$ cat config.mk
export PLATFORM = ihp-sg13g2
export DESIGN_NAME = ym3438_pg_ctrl
export DESIGN_NICKNAME = d
export VERILOG_FILES = /design/src/rtl/ym3438_pkg.sv /design/src/rtl/ym3438_pg_ctrl_presc.sv /design/src/rtl/ym3438_pg_ctrl.sv
export SDC_FILE = /design/constraint.sdc
export NUM_CORES = 1
export LEC_CHECK = 0
export ABC_CLOCK_PERIOD_IN_PS = 2300
export BUFFER_PORTS_ARGS = -buffer_cell sg13g2_buf_2
export CORE_ASPECT_RATIO = 0.7
export CORE_MARGIN = 20
export CORE_UTILIZATION = 45
export CTS_CLUSTER_DIAMETER = 50
export DETAILED_ROUTE_END_ITERATION = 8
export PLACE_DENSITY_LB_ADDON = 0.05
export SLEW_MARGIN = 10
export SYNTH_ARGS = -nofsm -noshare
export SYNTH_HDL_FRONTEND = slang
export SYNTH_SLANG_ARGS = --single-unit
$ cat constraint.sdc
create_clock -name MCLK -period 2.3 [get_ports MCLK]
set_clock_uncertainty 0.15 [all_clocks]
set_input_delay 0 -clock MCLK [delete_from_list [all_inputs] [get_ports MCLK]]
set_output_delay 0 -clock MCLK [all_outputs]
set_load 0.02 [all_outputs]
$ cat src/rtl/ym3438_pkg.sv
// ym3438_pkg: shared definitions for the phase-generator control slice.
// Holds the sequencing constants, operand field widths, register address
// constants, the slot-to-operator table and small decode helpers used by
// ym3438_pg_ctrl and ym3438_pg_ctrl_presc.
package ym3438_pkg;

    localparam int SLOTS   = 24;
    localparam int PRESC   = 6;
    localparam int FNUM_W  = 11;
    localparam int BLOCK_W = 3;
    localparam int MULTI_W = 4;
    localparam int DT_W    = 3;

    localparam logic [7:0] REG_TEST    = 8'h21;
    localparam logic [7:0] REG_MODE    = 8'h27;
    localparam logic [7:0] REG_KEY     = 8'h28;
    localparam logic [7:0] REG_DTML    = 8'h30;
    localparam logic [7:0] REG_FNUM    = 8'hA0;
    localparam logic [7:0] REG_FLATCH  = 8'hA4;
    localparam logic [7:0] REG_SPNUM   = 8'hA8;
    localparam logic [7:0] REG_SPLATCH = 8'hAC;

    // Operator index doubles as the key-on bit position (data bit 4 + op).
    typedef enum logic [1:0] {
        OP1 = 2'd0,
        OP2 = 2'd1,
        OP3 = 2'd2,
        OP4 = 2'd3
    } op_e;

    typedef enum logic {
        WR_IDLE = 1'b0,
        WR_PEND = 1'b1
    } wr_state_e;

    typedef enum logic [2:0] {
        RK_NONE  = 3'd0,
        RK_TEST  = 3'd1,
        RK_MODE  = 3'd2,
        RK_KEY   = 3'd3,
        RK_DTML  = 3'd4,
        RK_FNUM  = 3'd5,
        RK_LATCH = 3'd6,
        RK_SPNUM = 3'd7
    } reg_kind_e;

    // Slot groups run OP1, OP3, OP2, OP4; the dt/multi reg[3:2] field uses
    // the same group order, so those registers are stored by group.
    function automatic op_e grp_op(input logic [1:0] grp);
        op_e op;
        case (grp)
            2'd0:    op = OP1;
            2'd1:    op = OP3;
            2'd2:    op = OP2;
            default: op = OP4;
        endcase
        return op;
    endfunction

    function automatic logic [1:0] slot_grp(input logic [4:0] s);
        logic [1:0] g;
        if (s < 5'd6) g = 2'd0;
        else if (s < 5'd12) g = 2'd1;
        else if (s < 5'd18) g = 2'd2;
        else g = 2'd3;
        return g;
    endfunction

    function automatic logic [2:0] slot_ch(input logic [4:0] s);
        logic [4:0] off;
        logic [4:0] diff;
        case (slot_grp(s))
            2'd0:    off = 5'd0;
            2'd1:    off = 5'd6;
            2'd2:    off = 5'd12;
            default: off = 5'd18;
        endcase
        diff = s - off;
        return diff[2:0];
    endfunction

    // Special-register index: A8 (0) feeds OP3, A9 (1) OP1, AA (2) OP2.
    function automatic logic [1:0] sp_index(input logic [1:0] grp);
        logic [1:0] idx;
        case (grp)
            2'd0:    idx = 2'd1;
            2'd1:    idx = 2'd0;
            2'd2:    idx = 2'd2;
            default: idx = 2'd0;
        endcase
        return idx;
    endfunction

    // Channel field 3 is never a channel, so it is filtered before the
    // per-channel register ranges are matched.
    function automatic reg_kind_e decode_reg(input logic [8:0] addr);
        reg_kind_e k;
        if (addr == {1'b0, REG_TEST}) k = RK_TEST;
        else if (addr == {1'b0, REG_MODE}) k = RK_MODE;
        else if (addr == {1'b0, REG_KEY}) k = RK_KEY;
        else if (addr[1:0] == 2'd3) k = RK_NONE;
        else if (addr[7:4] == REG_DTML[7:4]) k = RK_DTML;
        else if (addr[7:2] == REG_FNUM[7:2]) k = RK_FNUM;
        else if (addr[7:2] == REG_FLATCH[7:2]) k = RK_LATCH;
        else if (addr[7:2] == REG_SPLATCH[7:2]) k = RK_LATCH;
        else if ((addr[8] == 1'b0) && (addr[7:2] == REG_SPNUM[7:2])) k = RK_SPNUM;
        else k = RK_NONE;
        return k;
    endfunction

endpackage

$ cat src/rtl/ym3438_pg_ctrl_presc.sv
// ym3438_pg_ctrl_presc: MCLK prescaler and operator slot counter.
// Ports:
//   MCLK     - clock
//   IC       - synchronous active-low reset
//   c1, c2   - registered two-phase enables (presc 0-1 and 3-4)
//   slot     - registered slot index 0-23
//   bnd      - high when the coming MCLK edge is a slot boundary
//   slot_nxt - slot index that the coming boundary will present
module ym3438_pg_ctrl_presc
    import ym3438_pkg::*;
(
    input  logic       MCLK,
    input  logic       IC,
    output logic       c1,
    output logic       c2,
    output logic [4:0] slot,
    output logic       bnd,
    output logic [4:0] slot_nxt
);

    localparam logic [2:0] PRESC_LAST = 3'(PRESC - 1);
    localparam logic [4:0] SLOT_LAST  = 5'(SLOTS - 1);

    logic [2:0] presc_r;
    logic [4:0] slot_r;
    logic       run_r;
    logic       c1_r;
    logic       c2_r;
    logic [2:0] presc_nxt_s;
    logic [4:0] slot_nxt_s;
    logic       bnd_s;

    // Next prescaler/slot state; the first edge after reset release counts
    // as a boundary so slot 0 gets presented with presc starting at 0.
    always_comb begin
        bnd_s       = 1'b0;
        presc_nxt_s = presc_r;
        slot_nxt_s  = slot_r;
        if (!run_r) begin
            bnd_s       = 1'b1;
            presc_nxt_s = 3'd0;
            slot_nxt_s  = 5'd0;
        end else if (presc_r == PRESC_LAST) begin
            bnd_s       = 1'b1;
            presc_nxt_s = 3'd0;
            slot_nxt_s  = (slot_r == SLOT_LAST) ? 5'd0 : slot_r + 5'd1;
        end else begin
            presc_nxt_s = presc_r + 3'd1;
        end
    end

    // Prescaler, slot counter and phase enables, registered from next state.
    always_ff @(posedge MCLK) begin
        if (!IC) begin
            presc_r <= 3'd0;
            slot_r  <= 5'd0;
            run_r   <= 1'b0;
            c1_r    <= 1'b0;
            c2_r    <= 1'b0;
        end else begin
            presc_r <= presc_nxt_s;
            slot_r  <= slot_nxt_s;
            run_r   <= 1'b1;
            c1_r    <= (presc_nxt_s == 3'd0) || (presc_nxt_s == 3'd1);
            c2_r    <= (presc_nxt_s == 3'd3) || (presc_nxt_s == 3'd4);
        end
    end

    assign c1       = c1_r;
    assign c2       = c2_r;
    assign slot     = slot_r;
    assign bnd      = bnd_s;
    assign slot_nxt = slot_nxt_s;

endmodule

$ cat src/rtl/ym3438_pg_ctrl.sv
// ym3438_pg_ctrl: sequencer and register front-end for the phase generator.
// Ports:
//   MCLK, IC           - clock and synchronous active-low reset
//   wr_valid/wr_ready  - one-outstanding register write handshake
//   wr_addr, wr_data   - bank+register number and write data
//   c1, c2, slot       - phase enables and current slot
//   fnum, block, multi, dt - current slot's operands, held for the slot
//   pg_reset           - low for one presentation after a key-on edge
//   reg_21             - test register
module ym3438_pg_ctrl
    import ym3438_pkg::*;
(
    input  logic               MCLK,
    input  logic               IC,
    input  logic               wr_valid,
    output logic               wr_ready,
    input  logic [8:0]         wr_addr,
    input  logic [7:0]         wr_data,
    output logic               c1,
    output logic               c2,
    output logic [4:0]         slot,
    output logic [FNUM_W-1:0]  fnum,
    output logic [BLOCK_W-1:0] block,
    output logic [MULTI_W-1:0] multi,
    output logic [DT_W-1:0]    dt,
    output logic               pg_reset,
    output logic [7:0]         reg_21
);

    logic       bnd_s;
    logic [4:0] slot_nxt_s;

    ym3438_pg_ctrl_presc u_presc (
        .MCLK     (MCLK),
        .IC       (IC),
        .c1       (c1),
        .c2       (c2),
        .slot     (slot),
        .bnd      (bnd_s),
        .slot_nxt (slot_nxt_s)
    );

    wr_state_e          wr_state_r;
    logic               wr_ready_r;
    logic [8:0]         wr_addr_r;
    logic [7:0]         wr_data_r;
    logic [7:0]         reg_21_r;
    logic               mode_r;
    logic [5:0]         latch_r;
    logic [FNUM_W-1:0]  fnum_ch_r  [6];
    logic [BLOCK_W-1:0] block_ch_r [6];
    logic [FNUM_W-1:0]  fnum_sp_r  [3];
    logic [BLOCK_W-1:0] block_sp_r [3];
    logic [MULTI_W-1:0] multi_r    [6][4];
    logic [DT_W-1:0]    dt_r       [6][4];
    logic [3:0]         key_r      [6];
    logic [SLOTS-1:0]   prev_key_r;

    logic [FNUM_W-1:0]  fnum_r;
    logic [BLOCK_W-1:0] block_r;
    logic [MULTI_W-1:0] multi_r_o;
    logic [DT_W-1:0]    dt_r_o;
    logic               pg_reset_r;

    reg_kind_e          wr_kind_s;
    logic [2:0]         wr_ch_s;
    logic               key_ok_s;
    logic [2:0]         key_ch_s;

    // Decode of the captured write: bank 1 maps channel fields onto ch 3-5.
    always_comb begin
        wr_kind_s = decode_reg(wr_addr_r);
        wr_ch_s   = wr_addr_r[8] ? (3'd3 + {1'b0, wr_addr_r[1:0]}) : {1'b0, wr_addr_r[1:0]};
        key_ok_s  = (wr_data_r[1:0] != 2'd3);
        key_ch_s  = wr_data_r[2] ? (3'd3 + {1'b0, wr_data_r[1:0]}) : {1'b0, wr_data_r[1:0]};
    end

    // Write handshake FSM and register file; a captured write lands at the
    // next slot boundary and ready returns on the cycle after it.
    always_ff @(posedge MCLK) begin
        if (!IC) begin
            wr_state_r <= WR_IDLE;
            wr_ready_r <= 1'b0;
            wr_addr_r  <= 9'd0;
            wr_data_r  <= 8'd0;
            reg_21_r   <= 8'd0;
            mode_r     <= 1'b0;
            latch_r    <= 6'd0;
            for (int i = 0; i < 6; i++) begin
                fnum_ch_r[i]  <= 11'd0;
                block_ch_r[i] <= 3'd0;
                key_r[i]      <= 4'd0;
                for (int j = 0; j < 4; j++) begin
                    multi_r[i][j] <= 4'd0;
                    dt_r[i][j]    <= 3'd0;
                end
            end
            for (int i = 0; i < 3; i++) begin
                fnum_sp_r[i]  <= 11'd0;
                block_sp_r[i] <= 3'd0;
            end
        end else begin
            case (wr_state_r)
                WR_IDLE: begin
                    if (wr_valid && wr_ready_r) begin
                        wr_addr_r  <= wr_addr;
                        wr_data_r  <= wr_data;
                        wr_state_r <= WR_PEND;
                        wr_ready_r <= 1'b0;
                    end else begin
                        wr_ready_r <= 1'b1;
                    end
                end
                WR_PEND: begin
                    if (bnd_s) begin
                        wr_state_r <= WR_IDLE;
                        wr_ready_r <= 1'b1;
                        case (wr_kind_s)
                            RK_TEST:  reg_21_r <= wr_data_r;
                            RK_MODE:  mode_r   <= |wr_data_r[7:6];
                            RK_KEY: begin
                                if (key_ok_s) key_r[key_ch_s] <= wr_data_r[7:4];
                            end
                            RK_DTML: begin
                                dt_r[wr_ch_s][wr_addr_r[3:2]]    <= wr_data_r[6:4];
                                multi_r[wr_ch_s][wr_addr_r[3:2]] <= wr_data_r[3:0];
                            end
                            RK_FNUM: begin
                                fnum_ch_r[wr_ch_s]  <= {latch_r[2:0], wr_data_r};
                                block_ch_r[wr_ch_s] <= latch_r[5:3];
                            end
                            RK_LATCH: latch_r <= wr_data_r[5:0];
                            RK_SPNUM: begin
                                fnum_sp_r[wr_addr_r[1:0]]  <= {latch_r[2:0], wr_data_r};
                                block_sp_r[wr_addr_r[1:0]] <= latch_r[5:3];
                            end
                            default: wr_state_r <= WR_IDLE;
                        endcase
                    end else begin
                        wr_ready_r <= 1'b0;
                    end
                end
                default: begin
                    wr_state_r <= WR_IDLE;
                    wr_ready_r <= 1'b0;
                end
            endcase
        end
    end

    logic [2:0]         op_ch_s;
    logic [1:0]         op_grp_s;
    logic [1:0]         op_idx_s;
    logic [1:0]         sp_idx_s;
    logic               op_key_s;
    logic [FNUM_W-1:0]  fnum_sel_s;
    logic [BLOCK_W-1:0] block_sel_s;

    // Operand select for the slot about to be presented; ch 2 OP1-OP3 use
    // the special registers while special mode is on, OP4 never does.
    always_comb begin
        op_ch_s  = slot_ch(slot_nxt_s);
        op_grp_s = slot_grp(slot_nxt_s);
        op_idx_s = grp_op(op_grp_s);
        sp_idx_s = sp_index(op_grp_s);
        op_key_s = key_r[op_ch_s][op_idx_s];
        if (mode_r && (op_ch_s == 3'd2) && (op_grp_s != 2'd3)) begin
            fnum_sel_s  = fnum_sp_r[sp_idx_s];
            block_sel_s = block_sp_r[sp_idx_s];
        end else begin
            fnum_sel_s  = fnum_ch_r[op_ch_s];
            block_sel_s = block_ch_r[op_ch_s];
        end
    end

    // Operand registers and key-edge detection, updated only at boundaries.
    // Register writes landing on the same edge are not yet visible here.
    always_ff @(posedge MCLK) begin
        if (!IC) begin
            fnum_r     <= 11'd0;
            block_r    <= 3'd0;
            multi_r_o  <= 4'd0;
            dt_r_o     <= 3'd0;
            pg_reset_r <= 1'b0;
            prev_key_r <= 24'd0;
        end else if (bnd_s) begin
            fnum_r                 <= fnum_sel_s;
            block_r                <= block_sel_s;
            multi_r_o              <= multi_r[op_ch_s][op_grp_s];
            dt_r_o                 <= dt_r[op_ch_s][op_grp_s];
            pg_reset_r             <= !(op_key_s && !prev_key_r[slot_nxt_s]);
            prev_key_r[slot_nxt_s] <= op_key_s;
        end
    end

    assign wr_ready = wr_ready_r;
    assign fnum     = fnum_r;
    assign block    = block_r;
    assign multi    = multi_r_o;
    assign dt       = dt_r_o;
    assign pg_reset = pg_reset_r;
    assign reg_21   = reg_21_r;

endmodule

==> impl_metrics.yaml, run 1 <==
run_status:
  status: "finished, violations left"
  violations: "max-fanout violations"
yosys:
  synth_seq_cells: 409
  synthDistinctLibCells: 36
  synth_xor_xnor_area_share: 0.00262
  yosysSeqAreaShare: 0.517
  synth_comb_area_leader: "simple AND/OR/NAND/NOR gates"
  yosysWarningCount: 13
  synthFlopType: "dfrbpq_1"
  avgSynthCellArea_sq_um: 17.6
  muxShareOfSynthArea: 0.125
  syn_area_sq_um: 38700
  synth_compound_area_frac: 0.106
  synthSimpleGateAreaFrac: 0.185
  synthCells: 2200
detailed_routing:
  wirelength_microns: 89200
  first_pass_iters: 4
  ant_nets: 0
  drt-initial-drc-count: 867
  via_per_inst: 5.89
  drc: 0
  wire_per_inst_microns: 31.0
  num_vias: 17000
die:
  fp.dieW_microns: 391
  num_io_pins: 58
  rows: 64
  tap_cells: 0
  die_h_microns: 286
  dieArea_sq_um: 112000
  start_util: 0.457
  core_sq_um: 84800
timing:
  drv_fanout: 1
  max_slew_margin: 0.758
  fin_crit_sh: 0.980
  drv_slew: 0
  fmax_mhz: 444
  layout_setup_ws_ns: 0.0454
  holdWs_ns: 0.0587
  hold_viol: 0
  worst_pin_slew_ns: 0.607
  setup_viol: 0
  period_minus_slack_ns: 2.25
power_and_ir_drop:
  pwr_density_cell_nw_per_um2: 389
  power_leakage_nw: 2630
  peakVddDrop_v: 0.00546
cells_and_area:
  drive_gt1_frac: 0.0952
  final_area_sq_um: 47200
  final_cell_mix: "409 x tiehi, 408 x dfrbpq_1, 330 x nand2_1"
  final_nets: 2868
  final_util: 0.557
  final_common_cell: "tiehi"
  antennaDiodeCount: 0
  synthToLayoutAreaGrowth_pct: 21.9
min_path:
  holdCritPathClass: "in -> reg"
grt:
  grt_pass1_wl_microns: 132000
  overflow: 0
  grt_max_degree: 17
  grt_usage: 0.102
  antenna_found_initial: 0
  grt_pass1_vias: 17800
place:
  place.gp.congestion: 0.513
  place_area_sq_um: 42500
  detailed_place_hpwl_microns: 69400
  numPortBuffers: 57
  pre_cts_ws_ns: -0.0398
setup_path:
  crit_path_end_kind: "register"
  crit_fanout: 8
  crit_type: "reg -> reg"
  worstSetupStartpointType: "register"
  crit_arrival_ns: 2.28
  cp_data_required_time_ns: 2.33
cts:
  path_clk_slew_ns: 0.02
  clock_path_buffers: 3
  root_buffer: "buf_16"
  cts_buffers: 79
  cts-htree-levels: 4
  clock_sinks: 409
  clk_latency_ns: 0.32
  cts_tree: "built"
flow_run:
  maxCapViolCount: 0
[cells in the mapped netlist, types with 2 or more instances]
master / n / area (sq um)
nor2_2: 5 / 54.4
xnor2_1: 4 / 58.1
dfrbpq_1: 409 / 20000
nand3_1: 172 / 1560
nand2_1: 331 / 2400
nand4_1: 8 / 87.1
inv_1: 32 / 174
buf_1: 136 / 987
and3_1: 2 / 25.4
buf_4: 30 / 435
xor2_1: 3 / 43.5
nor3_2: 9 / 147
or2_1: 7 / 63.5
and2_1: 146 / 1320
a21o_1: 9 / 114
nor4_1: 8 / 87.1
nor2_1: 50 / 363
and4_1: 4 / 58.1
a221oi_1: 31 / 450
buf_8: 8 / 189
a22oi_1: 12 / 130
a21oi_1: 102 / 925
nand2_2: 16 / 174
nor3_1: 29 / 263
nor2b_1: 28 / 254
o21ai_1: 274 / 2490
buf_2: 75 / 680
mux2_1: 194 / 3520
nand3b_1: 3 / 38.1
nand2b_1: 23 / 209
mux4_1: 35 / 1330
[per-stage QoR]
stage          setup TNS, ns  std cells  power (W)
6_report                   0       2879     0.0184
5_1_grt               -0.534       2879     0.0187
4_1_cts                    0       2866     0.0184
3_5_place_dp         -0.0431       2730     0.0102
3_3_place_gp         -0.0326       2730     0.0102
2_1_floorplan              0       2608     0.0100
[where the power goes]
part | switching [W] | internal, W | total (W)
Combinational | 0.000316 | 0.0000983 | 0.000415
Sequential | 0.0000325 | 0.00968 | 0.00972
Clock | 0.00254 | 0.00568 | 0.00822
Total | 0.00289 | 0.0155 | 0.0184
[layer usage]
layer / up-vias / wire length, microns / GRT usage / part of all wire
Metal1: 8819 / - / - / -
Metal5: - / 79 / 0 / 0.00089
Metal4: 13 / 1890 / 0.00160 / 0.021
Metal3: 265 / 46100 / 0.195 / 0.52
Metal2: 7873 / 41100 / 0.214 / 0.46
[registers in the layout, indices dropped and copies added, names as in the netlist, 4 cells and up]
name          count
block_ch_r       18
block_sp_r        9
dt_r             72
fnum             11
fnum_ch_r        66
fnum_sp_r        33
key_r            24
latch_r           6
multi             4
multi_r          96
prev_key_r       24
reg_21            8
u_presc.slot      5
wr_addr_r         9
wr_data_r         8
[worst max-delay path, stage by stage, from the launching register on]
cell,delay (ns)
dfrbpq_2,0.19
nand3b_1,0.15
buf_2,0.14
buf_1,0.07
nor2_1,0.12
buf_1,0.15
a221oi_1,0.17
nor2_2,0.12
buf_8,0.11
buf_2,0.11
o21ai_1,0.09
buf_1,0.12
a221oi_1,0.29
a21oi_1,0.13
[path summary, 6_finish.rpt]
path	startpoint	depth (start not counted)	slack [ns]	to
worst max-delay path	u_presc.presc_r[0]$_SDFF_PN0_	13	0.05	fnum[1]$_SDFFE_PN0P_
worst min-delay path	wr_valid	5	0.06	wr_data_r[2]$_SDFFE_PN0P_
worst max register to register	u_presc.presc_r[0]$_SDFF_PN0_	13	0.05	fnum[1]$_SDFFE_PN0P_
worst min register to register	block_sp_r[1][0]$_SDFFCE_PN0P_	2	0.14	block_sp_r[1][0]$_SDFFCE_PN0P_
[final cells by class]
class	instances	area, sq um
Clock buffer	94	4070
Clock inverter	18	125
Fill cell	4568	37500
Inverter	32	174
Multi-Input combinational cell	1509	16300
Sequential cell	409	20000
Tie cell	409	2970
Timing Repair Buffer	408	3580
[kinds of logic after synthesis]
family	after synthesis
muxes	229
buffers and inverters	281
xor gates and xnor gates	7
AOI/OAI and AO/OA	428
DFF	409
other	1
and+or+nand+nor	845
[what timing repair did]
item / CTS / global route
pin swaps: 1 / 15
setup buffers: 5 / 13
gates cloned: 0 / 0
setup endpoints to repair: 2 / 38
endpoints found under the hold margin: 25 / 0
hold buffers: 19 / 0
resized for setup: 1 / 29
(Power assumes the default switching activity.)
==> run 2, diff against run 1 <==
--- a/config.mk
+++ b/config.mk
@@ -5,6 +5,7 @@
 export SDC_FILE = /design/constraint.sdc
 export NUM_CORES = 1
 export LEC_CHECK = 0
+export ABC_AREA = 1
 export ABC_CLOCK_PERIOD_IN_PS = 2300
 export BUFFER_PORTS_ARGS = -buffer_cell sg13g2_buf_2
 export CORE_ASPECT_RATIO = 0.7
==> run 2 against run 1 <==
The flow still finishes with violations (max-fanout violations). Sequential share of layout area rose by 0.51 points. Synthesized cell count rose by 7.9%. Non-clock buffer count rose by 3. Setup slack got worse by 0.020 ns. Largest power group unchanged.
==> impl_metrics.yaml, run 2 <==
detailed_routing:
  first_pass_iters: 4
  via_per_inst: 5.75
  wirelength_microns: 90300
  num_vias: 17600
  drt-initial-drc-count: 868
  drc: 0
  wire_per_inst_microns: 29.4
  ant_nets: 0
place:
  detailed_place_hpwl_microns: 69600
  pre_cts_ws_ns: -0.0916
  numPortBuffers: 57
  dp_cells: 2904
  place.gp.congestion: 0.477
  place_area_sq_um: 41100
cts:
  cts_buffers: 75
  clock_sinks: 409
  cts_tree: "built"
  clk_latency_ns: 0.32
  cts-htree-levels: 4
  root_buffer: "buf_16"
  path_clk_slew_ns: 0.02
  clock_path_buffers: 3
setup_path:
  crit_fanout: 8
  crit_chain: "nand2_2 -> nor3_2 -> nand3_1 -> buf_2 -> nand2_2 -> nand2b_2 -> nand2_2 -> nand3_1 -> buf_8 -> nand3_1 -> buf_4 -> nand2_2 -> nand2_2 -> buf_8 -> nor2_2 -> nand2_2 -> nand3_1 -> inv_2 -> nor2_2 -> buf_8 -> buf_8 -> nor3_2 -> nor2b_2"
  crit_path_end_kind: "register"
  worstSetupStartpointType: "register"
  critPathBufInv: 7
  cp_top_family: "simple AND/OR/NAND/NOR gates"
  path_common_cell: "nand2_2"
  cp_data_required_time_ns: 2.35
  slowest_stage: "dfrbpq_2"
  crit_arrival_ns: 2.33
  crit_type: "reg -> reg"
  slowest_delay_ns: 0.18
power_and_ir_drop:
  peakVddDrop_v: 0.00790
  pwr-share-seq: 0.538
  pwr_density_cell_nw_per_um2: 387
  p_switching_w: 0.00289
  power_leakage_nw: 2370
  combPwrFrac: 0.029
  internal_power_w: 0.0152
  swShare: 0.160
  p_clk_frac: 0.433
die:
  fp.dieW_microns: 383
  tap_cells: 0
  dieArea_sq_um: 107000
  num_io_pins: 58
  rows: 62
  start_util: 0.462
  die_h_microns: 280
  core_sq_um: 80300
cells_and_area:
  largest_register_ffs: 96
  final_cell_mix: "466 x nand2_1, 448 x o21ai_1, 409 x tiehi"
  stdcell_count: 3071
  final_common_cell: "nand2_1"
  drive_gt1_frac: 0.138
  synthToLayoutAreaGrowth_pct: 25.8
  antennaDiodeCount: 0
  final_nets: 3068
  final_area_sq_um: 46700
  top_regs: "multi_r: 96 flops, dt_r: 72 flops, fnum_ch_r: 66 flops"
  fillCellCount: 4387
  largest_register: "multi_r"
timing:
  period_minus_slack_ns: 2.27
  layout_setup_ws_ns: 0.0253
  fin_crit_sh: 0.989
  setup_tns_ns: 0
  drv_slew: 0
  fmax_mhz: 440
  drv_fanout: 1
  rsz0062_at_grt: "yes"
  hold_viol: 0
  setup_viol: 0
  max_slew_margin: 0.779
  worst_pin_slew_ns: 0.554
flow_run:
  maxCapViolCount: 0
grt:
  overflow: 0
  grt_pass1_wl_microns: 133000
  use_metal3: 0.198
  grt_util_metal2: 0.232
  grt_pass1_vias: 18200
  metal4_usage: 0.00315
  antenna_found_initial: 0
  busiest_layer: "Metal2"
  grt_usage: 0.107
  grt_max_degree: 17
yosys:
  synth_top_area_cell: "dfrbpq_1"
  yosysSeqAreaShare: 0.540
  synthFlopType: "dfrbpq_1"
  syn_area_sq_um: 37100
  synth_commonest_cells: "496 x nand2_1, 448 x o21ai_1, 409 x dfrbpq_1"
  synthCells: 2374
  synth.area.top_cells: "dfrbpq_1 54%, o21ai_1 11%, nand2_1 9.7%, a21oi_1 5.8%, buf_1 3.0%"
  yosysWarningCount: 13
  avgSynthCellArea_sq_um: 15.6
  netlist.area_leader.share: 0.540
  synthDistinctLibCells: 34
  synth_seq_cells: 409
  synth_most_common_cell: "nand2_1"
min_path:
  holdCritPathClass: "in -> reg"
run_status:
  status: "finished, violations left"
  violations: "max-fanout violations"
[run 2: cell count changes after synthesis, sizes merged, moves of 100 or more]
cell / delta
nand3: -122
nand2: +168
mux2: -176
o21ai: +174
a21oi: +136
and2: -144
inv: +100
[run 2: per-stage QoR]
stage          hold WS [ns]  power, W   util
3_3_place_gp         0.0694    0.0103  0.511
2_1_floorplan        -0.118    0.0101      -
6_report             0.0958    0.0181  0.581
3_5_place_dp         0.0740    0.0103  0.511
5_1_grt              0.0772    0.0184  0.581
4_1_cts              0.0355    0.0181  0.567
[run 2: per-layer routing]
layer	routed length, microns	share of wire
Metal2	42400	0.47
Metal3	45400	0.50
Metal4	2300	0.026
Metal5	126	0.0014
[run 2: worst min-delay path, cell delays in order]
cell and delay [ns]:
buf_2 0.06, nand3_1 0.18, buf_1 0.20, a21oi_1 0.09
[run 2: area by class of cell]
cell class | count | area, sq um | share of cell area
Clock buffer | 86 | 3840 | 0.0822
Clock inverter | 14 | 111 | 0.00237
Inverter | 132 | 751 | 0.0161
Multi-Input combinational cell | 1610 | 14600 | 0.312
Sequential cell | 409 | 20000 | 0.429
Tie cell | 409 | 2970 | 0.0636
Timing Repair Buffer | 411 | 4420 | 0.0946
[run 2: path summary, 6_finish.rpt]
kind                                 start                            to  slack (ns)  cells after the start
max          u_presc.presc_r[2]$_SDFF_PN0_   prev_key_r[16]$_SDFFE_PN0P_        0.03                     23
min                               wr_valid     wr_data_r[7]$_SDFFE_PN0P_         0.1                      4
max reg2reg  u_presc.presc_r[2]$_SDFF_PN0_   prev_key_r[16]$_SDFFE_PN0P_        0.03                     23
min reg2reg   multi_r[0][14]$_SDFFCE_PN0P_  multi_r[0][14]$_SDFFCE_PN0P_        0.13                      2
[run 2: repair_timing]
item                                    CTS  global route
gates resized for setup                  24           128
endpoints found under the setup margin   62           244
gates cloned                              0             0
pin swaps                                 0            34
hold buffers                             29             0
endpoints found under the hold margin    46             0
setup buffers                             0            38
[run 2: cells by family after synthesis]
logic type	after synthesis	synth area share
multiplexers	18	0.00880
buffers and inverters	354	0.0775
other	1	0.000196
AO/OA/AOI/OAI	739	0.185
AND/OR/NAND/NOR	852	0.188
flip-flops	409	0.540
XOR/XNOR	1	0.000391
[run 2: power groups by stage]
stage	Combinational (W)	Sequential [W]	Clock (W)
3_5_place_dp	0.000463	0.00979	0
2_1_floorplan	0.000274	0.00979	0
5_1_grt	0.000580	0.00972	0.00815
4_1_cts	0.000500	0.00972	0.00786
3_3_place_gp	0.000463	0.00979	0
6_report	0.000522	0.00972	0.00783
==> run 3, diff against run 2 <==
--- a/config.mk
+++ b/config.mk
@@ -11,6 +11,7 @@
 export CORE_ASPECT_RATIO = 0.7
 export CORE_MARGIN = 20
 export CORE_UTILIZATION = 45
+export CTS_BUF_LIST = sg13g2_buf_16
 export CTS_CLUSTER_DIAMETER = 50
 export DETAILED_ROUTE_END_ITERATION = 8
 export PLACE_DENSITY_LB_ADDON = 0.05
==> run 3 against run 2 <==
The flow still finishes with violations (max-fanout violations). Register-to-register slack hardly changed. Core utilization hardly changed. Final cell count stayed put. Global-route usage hardly changed. Design area hardly changed. Clock power is 1% lower. Largest power group unchanged. Via count is 0.43% higher. Non-clock buffer count stayed put. Die area stayed put. Sequential share of layout area hardly changed. Combinational power hardly changed. Largest cell class unchanged.
==> impl_metrics.yaml, run 3 (same netlist as run 2, synthesis figures left out) <==
power_and_ir_drop:
  pwr_density_cell_nw_per_um2: 386
  power_leakage_nw: 2370
  peakVddDrop_v: 0.00795
  p_total_w: 0.0180
timing:
  hold_viol: 0
  fmax_mhz: 438
  period_minus_slack_ns: 2.28
  setup_tns_ns: 0
  rsz0062_at_grt: "yes"
  worst_pin_slew_ns: 0.554
  setup_viol: 0
  drv_slew: 0
  fin_crit_sh: 0.992
  holdWs_ns: 0.100
  drv_fanout: 1
  max_slew_margin: 0.779
setup_path:
  slowest_stage: "dfrbpq_2"
  crit_chain: "nand2_2 -> nor3_2 -> nand3_1 -> buf_2 -> nand2_2 -> nand2b_2 -> nand2_2 -> nand3_1 -> buf_8 -> nand3_1 -> buf_4 -> nand2_2 -> nand2_2 -> buf_8 -> nor2_2 -> nand2_2 -> nand3_1 -> inv_2 -> nor2_2 -> buf_8 -> buf_8 -> nor3_2 -> nor2b_2"
  slowest_delay_ns: 0.18
  crit_fanout: 8
  crit_type: "reg -> reg"
  crit_path_end_kind: "register"
  cp_data_required_time_ns: 2.35
  worstSetupStartpointType: "register"
  crit_arrival_ns: 2.33
  path_common_cell: "nand2_2"
cts:
  clk_latency_ns: 0.32
  root_buffer: "buf_16"
  path_clk_slew_ns: 0.02
  clock_path_buffers: 3
  cts_tree: "built"
  cts_buffers: 75
  clock_sinks: 409
  cts-htree-levels: 4
detailed_routing:
  ant_nets: 0
  num_vias: 17700
  drc: 0
  wl_metal2_microns: 42500
  metal3_length_microns: 45200
  wire_per_inst_microns: 29.4
  first_pass_iters: 5
  via_per_inst: 5.77
  metal4_length_microns: 2340
  wirelength_microns: 90300
  drt-initial-drc-count: 889
die:
  fp.dieW_microns: 383
  rows: 62
  die_h_microns: 280
  start_util: 0.462
  tap_cells: 0
  num_io_pins: 58
  dieArea_sq_um: 107000
  core_sq_um: 80300
place:
  numPortBuffers: 57
  detailed_place_hpwl_microns: 69600
  place.gp.congestion: 0.477
  dp_cells: 2904
cells_and_area:
  antennaDiodeCount: 0
  drive_gt1_frac: 0.138
  multi_input_area_sq_um: 14600
  final_cell_mix: "466 x nand2_1, 448 x o21ai_1, 409 x tiehi"
  final_util: 0.581
  seqCellArea_sq_um: 20000
  fillCellCount: 4391
  final_common_cell: "nand2_1"
  largest_register: "multi_r"
  top_regs: "multi_r: 96 flops, dt_r: 72 flops, fnum_ch_r: 66 flops"
  stdcell_count: 3071
  synthToLayoutAreaGrowth_pct: 25.7
  largest_register_ffs: 96
  final_nets: 3068
grt:
  overflow: 0
  grt_pass1_wl_microns: 133000
  grt_pass1_vias: 18200
  grt_max_degree: 17
  antenna_found_initial: 0
  grt_usage: 0.107
flow_run:
  maxCapViolCount: 0
run_status:
  violations: "max-fanout violations"
  status: "finished, violations left"
min_path:
  holdCritPathClass: "in -> reg"
[run 3: cell types whose count changed in the layout (fill, tap and decap cells not counted)]
cell   previous run  this run
inv_4             5         8
buf_8            36        33
[run 3: timing repair]
item                       4_1_cts  5_1_grt
hold endpoints to repair        46        0
gates resized for setup         24      128
setup endpoints to repair       62      244
pin swaps                        0       34
setup buffers                    0       38
hold buffers                    29        0
[run 3: power by group]
group | internal (W) | switching (W)
combinational | 0.000118 | 0.000405
sequential | 0.00969 | 0.0000253
clock | 0.00528 | 0.00247
[run 3: final timing paths]
kind              slack, ns                     startpoint                            to  depth (start not counted)
setup reg to reg       0.02  u_presc.presc_r[2]$_SDFF_PN0_   prev_key_r[16]$_SDFFE_PN0P_                         23
hold / removal         0.10                       wr_valid     wr_data_r[6]$_SDFFE_PN0P_                          4
setup / recovery       0.02  u_presc.presc_r[2]$_SDFF_PN0_   prev_key_r[16]$_SDFFE_PN0P_                         23
hold reg to reg        0.13   multi_r[0][14]$_SDFFCE_PN0P_  multi_r[0][14]$_SDFFCE_PN0P_                          2
[run 3: routing by layer]
metal | share of wire | global-route usage
Metal4 | 0.026 | 0.00315
Metal5 | 0.0020 | 0
Metal3 | 0.50 | 0.198
Metal2 | 0.47 | 0.232
[run 3: area by class of cell]
| class | instances | area share |
|---|---|---|
| Clock buffer | 83 | 0.0807 |
| Clock inverter | 17 | 0.00307 |
| Inverter | 132 | 0.0161 |
| Multi-Input combinational cell | 1610 | 0.312 |
| Sequential cell | 409 | 0.430 |
| Tie cell | 409 | 0.0637 |
| Timing Repair Buffer | 411 | 0.0947 |
[run 3: stage by stage]
stage          setup slack, ns  cell area (sq um)
6_report                0.0189              46600
5_1_grt                 -0.134              46600
4_1_cts                -0.0144              45500
3_3_place_gp           -0.0437              41100
3_5_place_dp           -0.0916              41100
2_1_floorplan           0.0263              40100
[run 3: critical path, delay by kind of cell, from the launching register on]
kind	cells	cell delay, ns
DFF	1	0.18
and+or+nand+nor	16	1.16
buffers and inverters	7	0.67
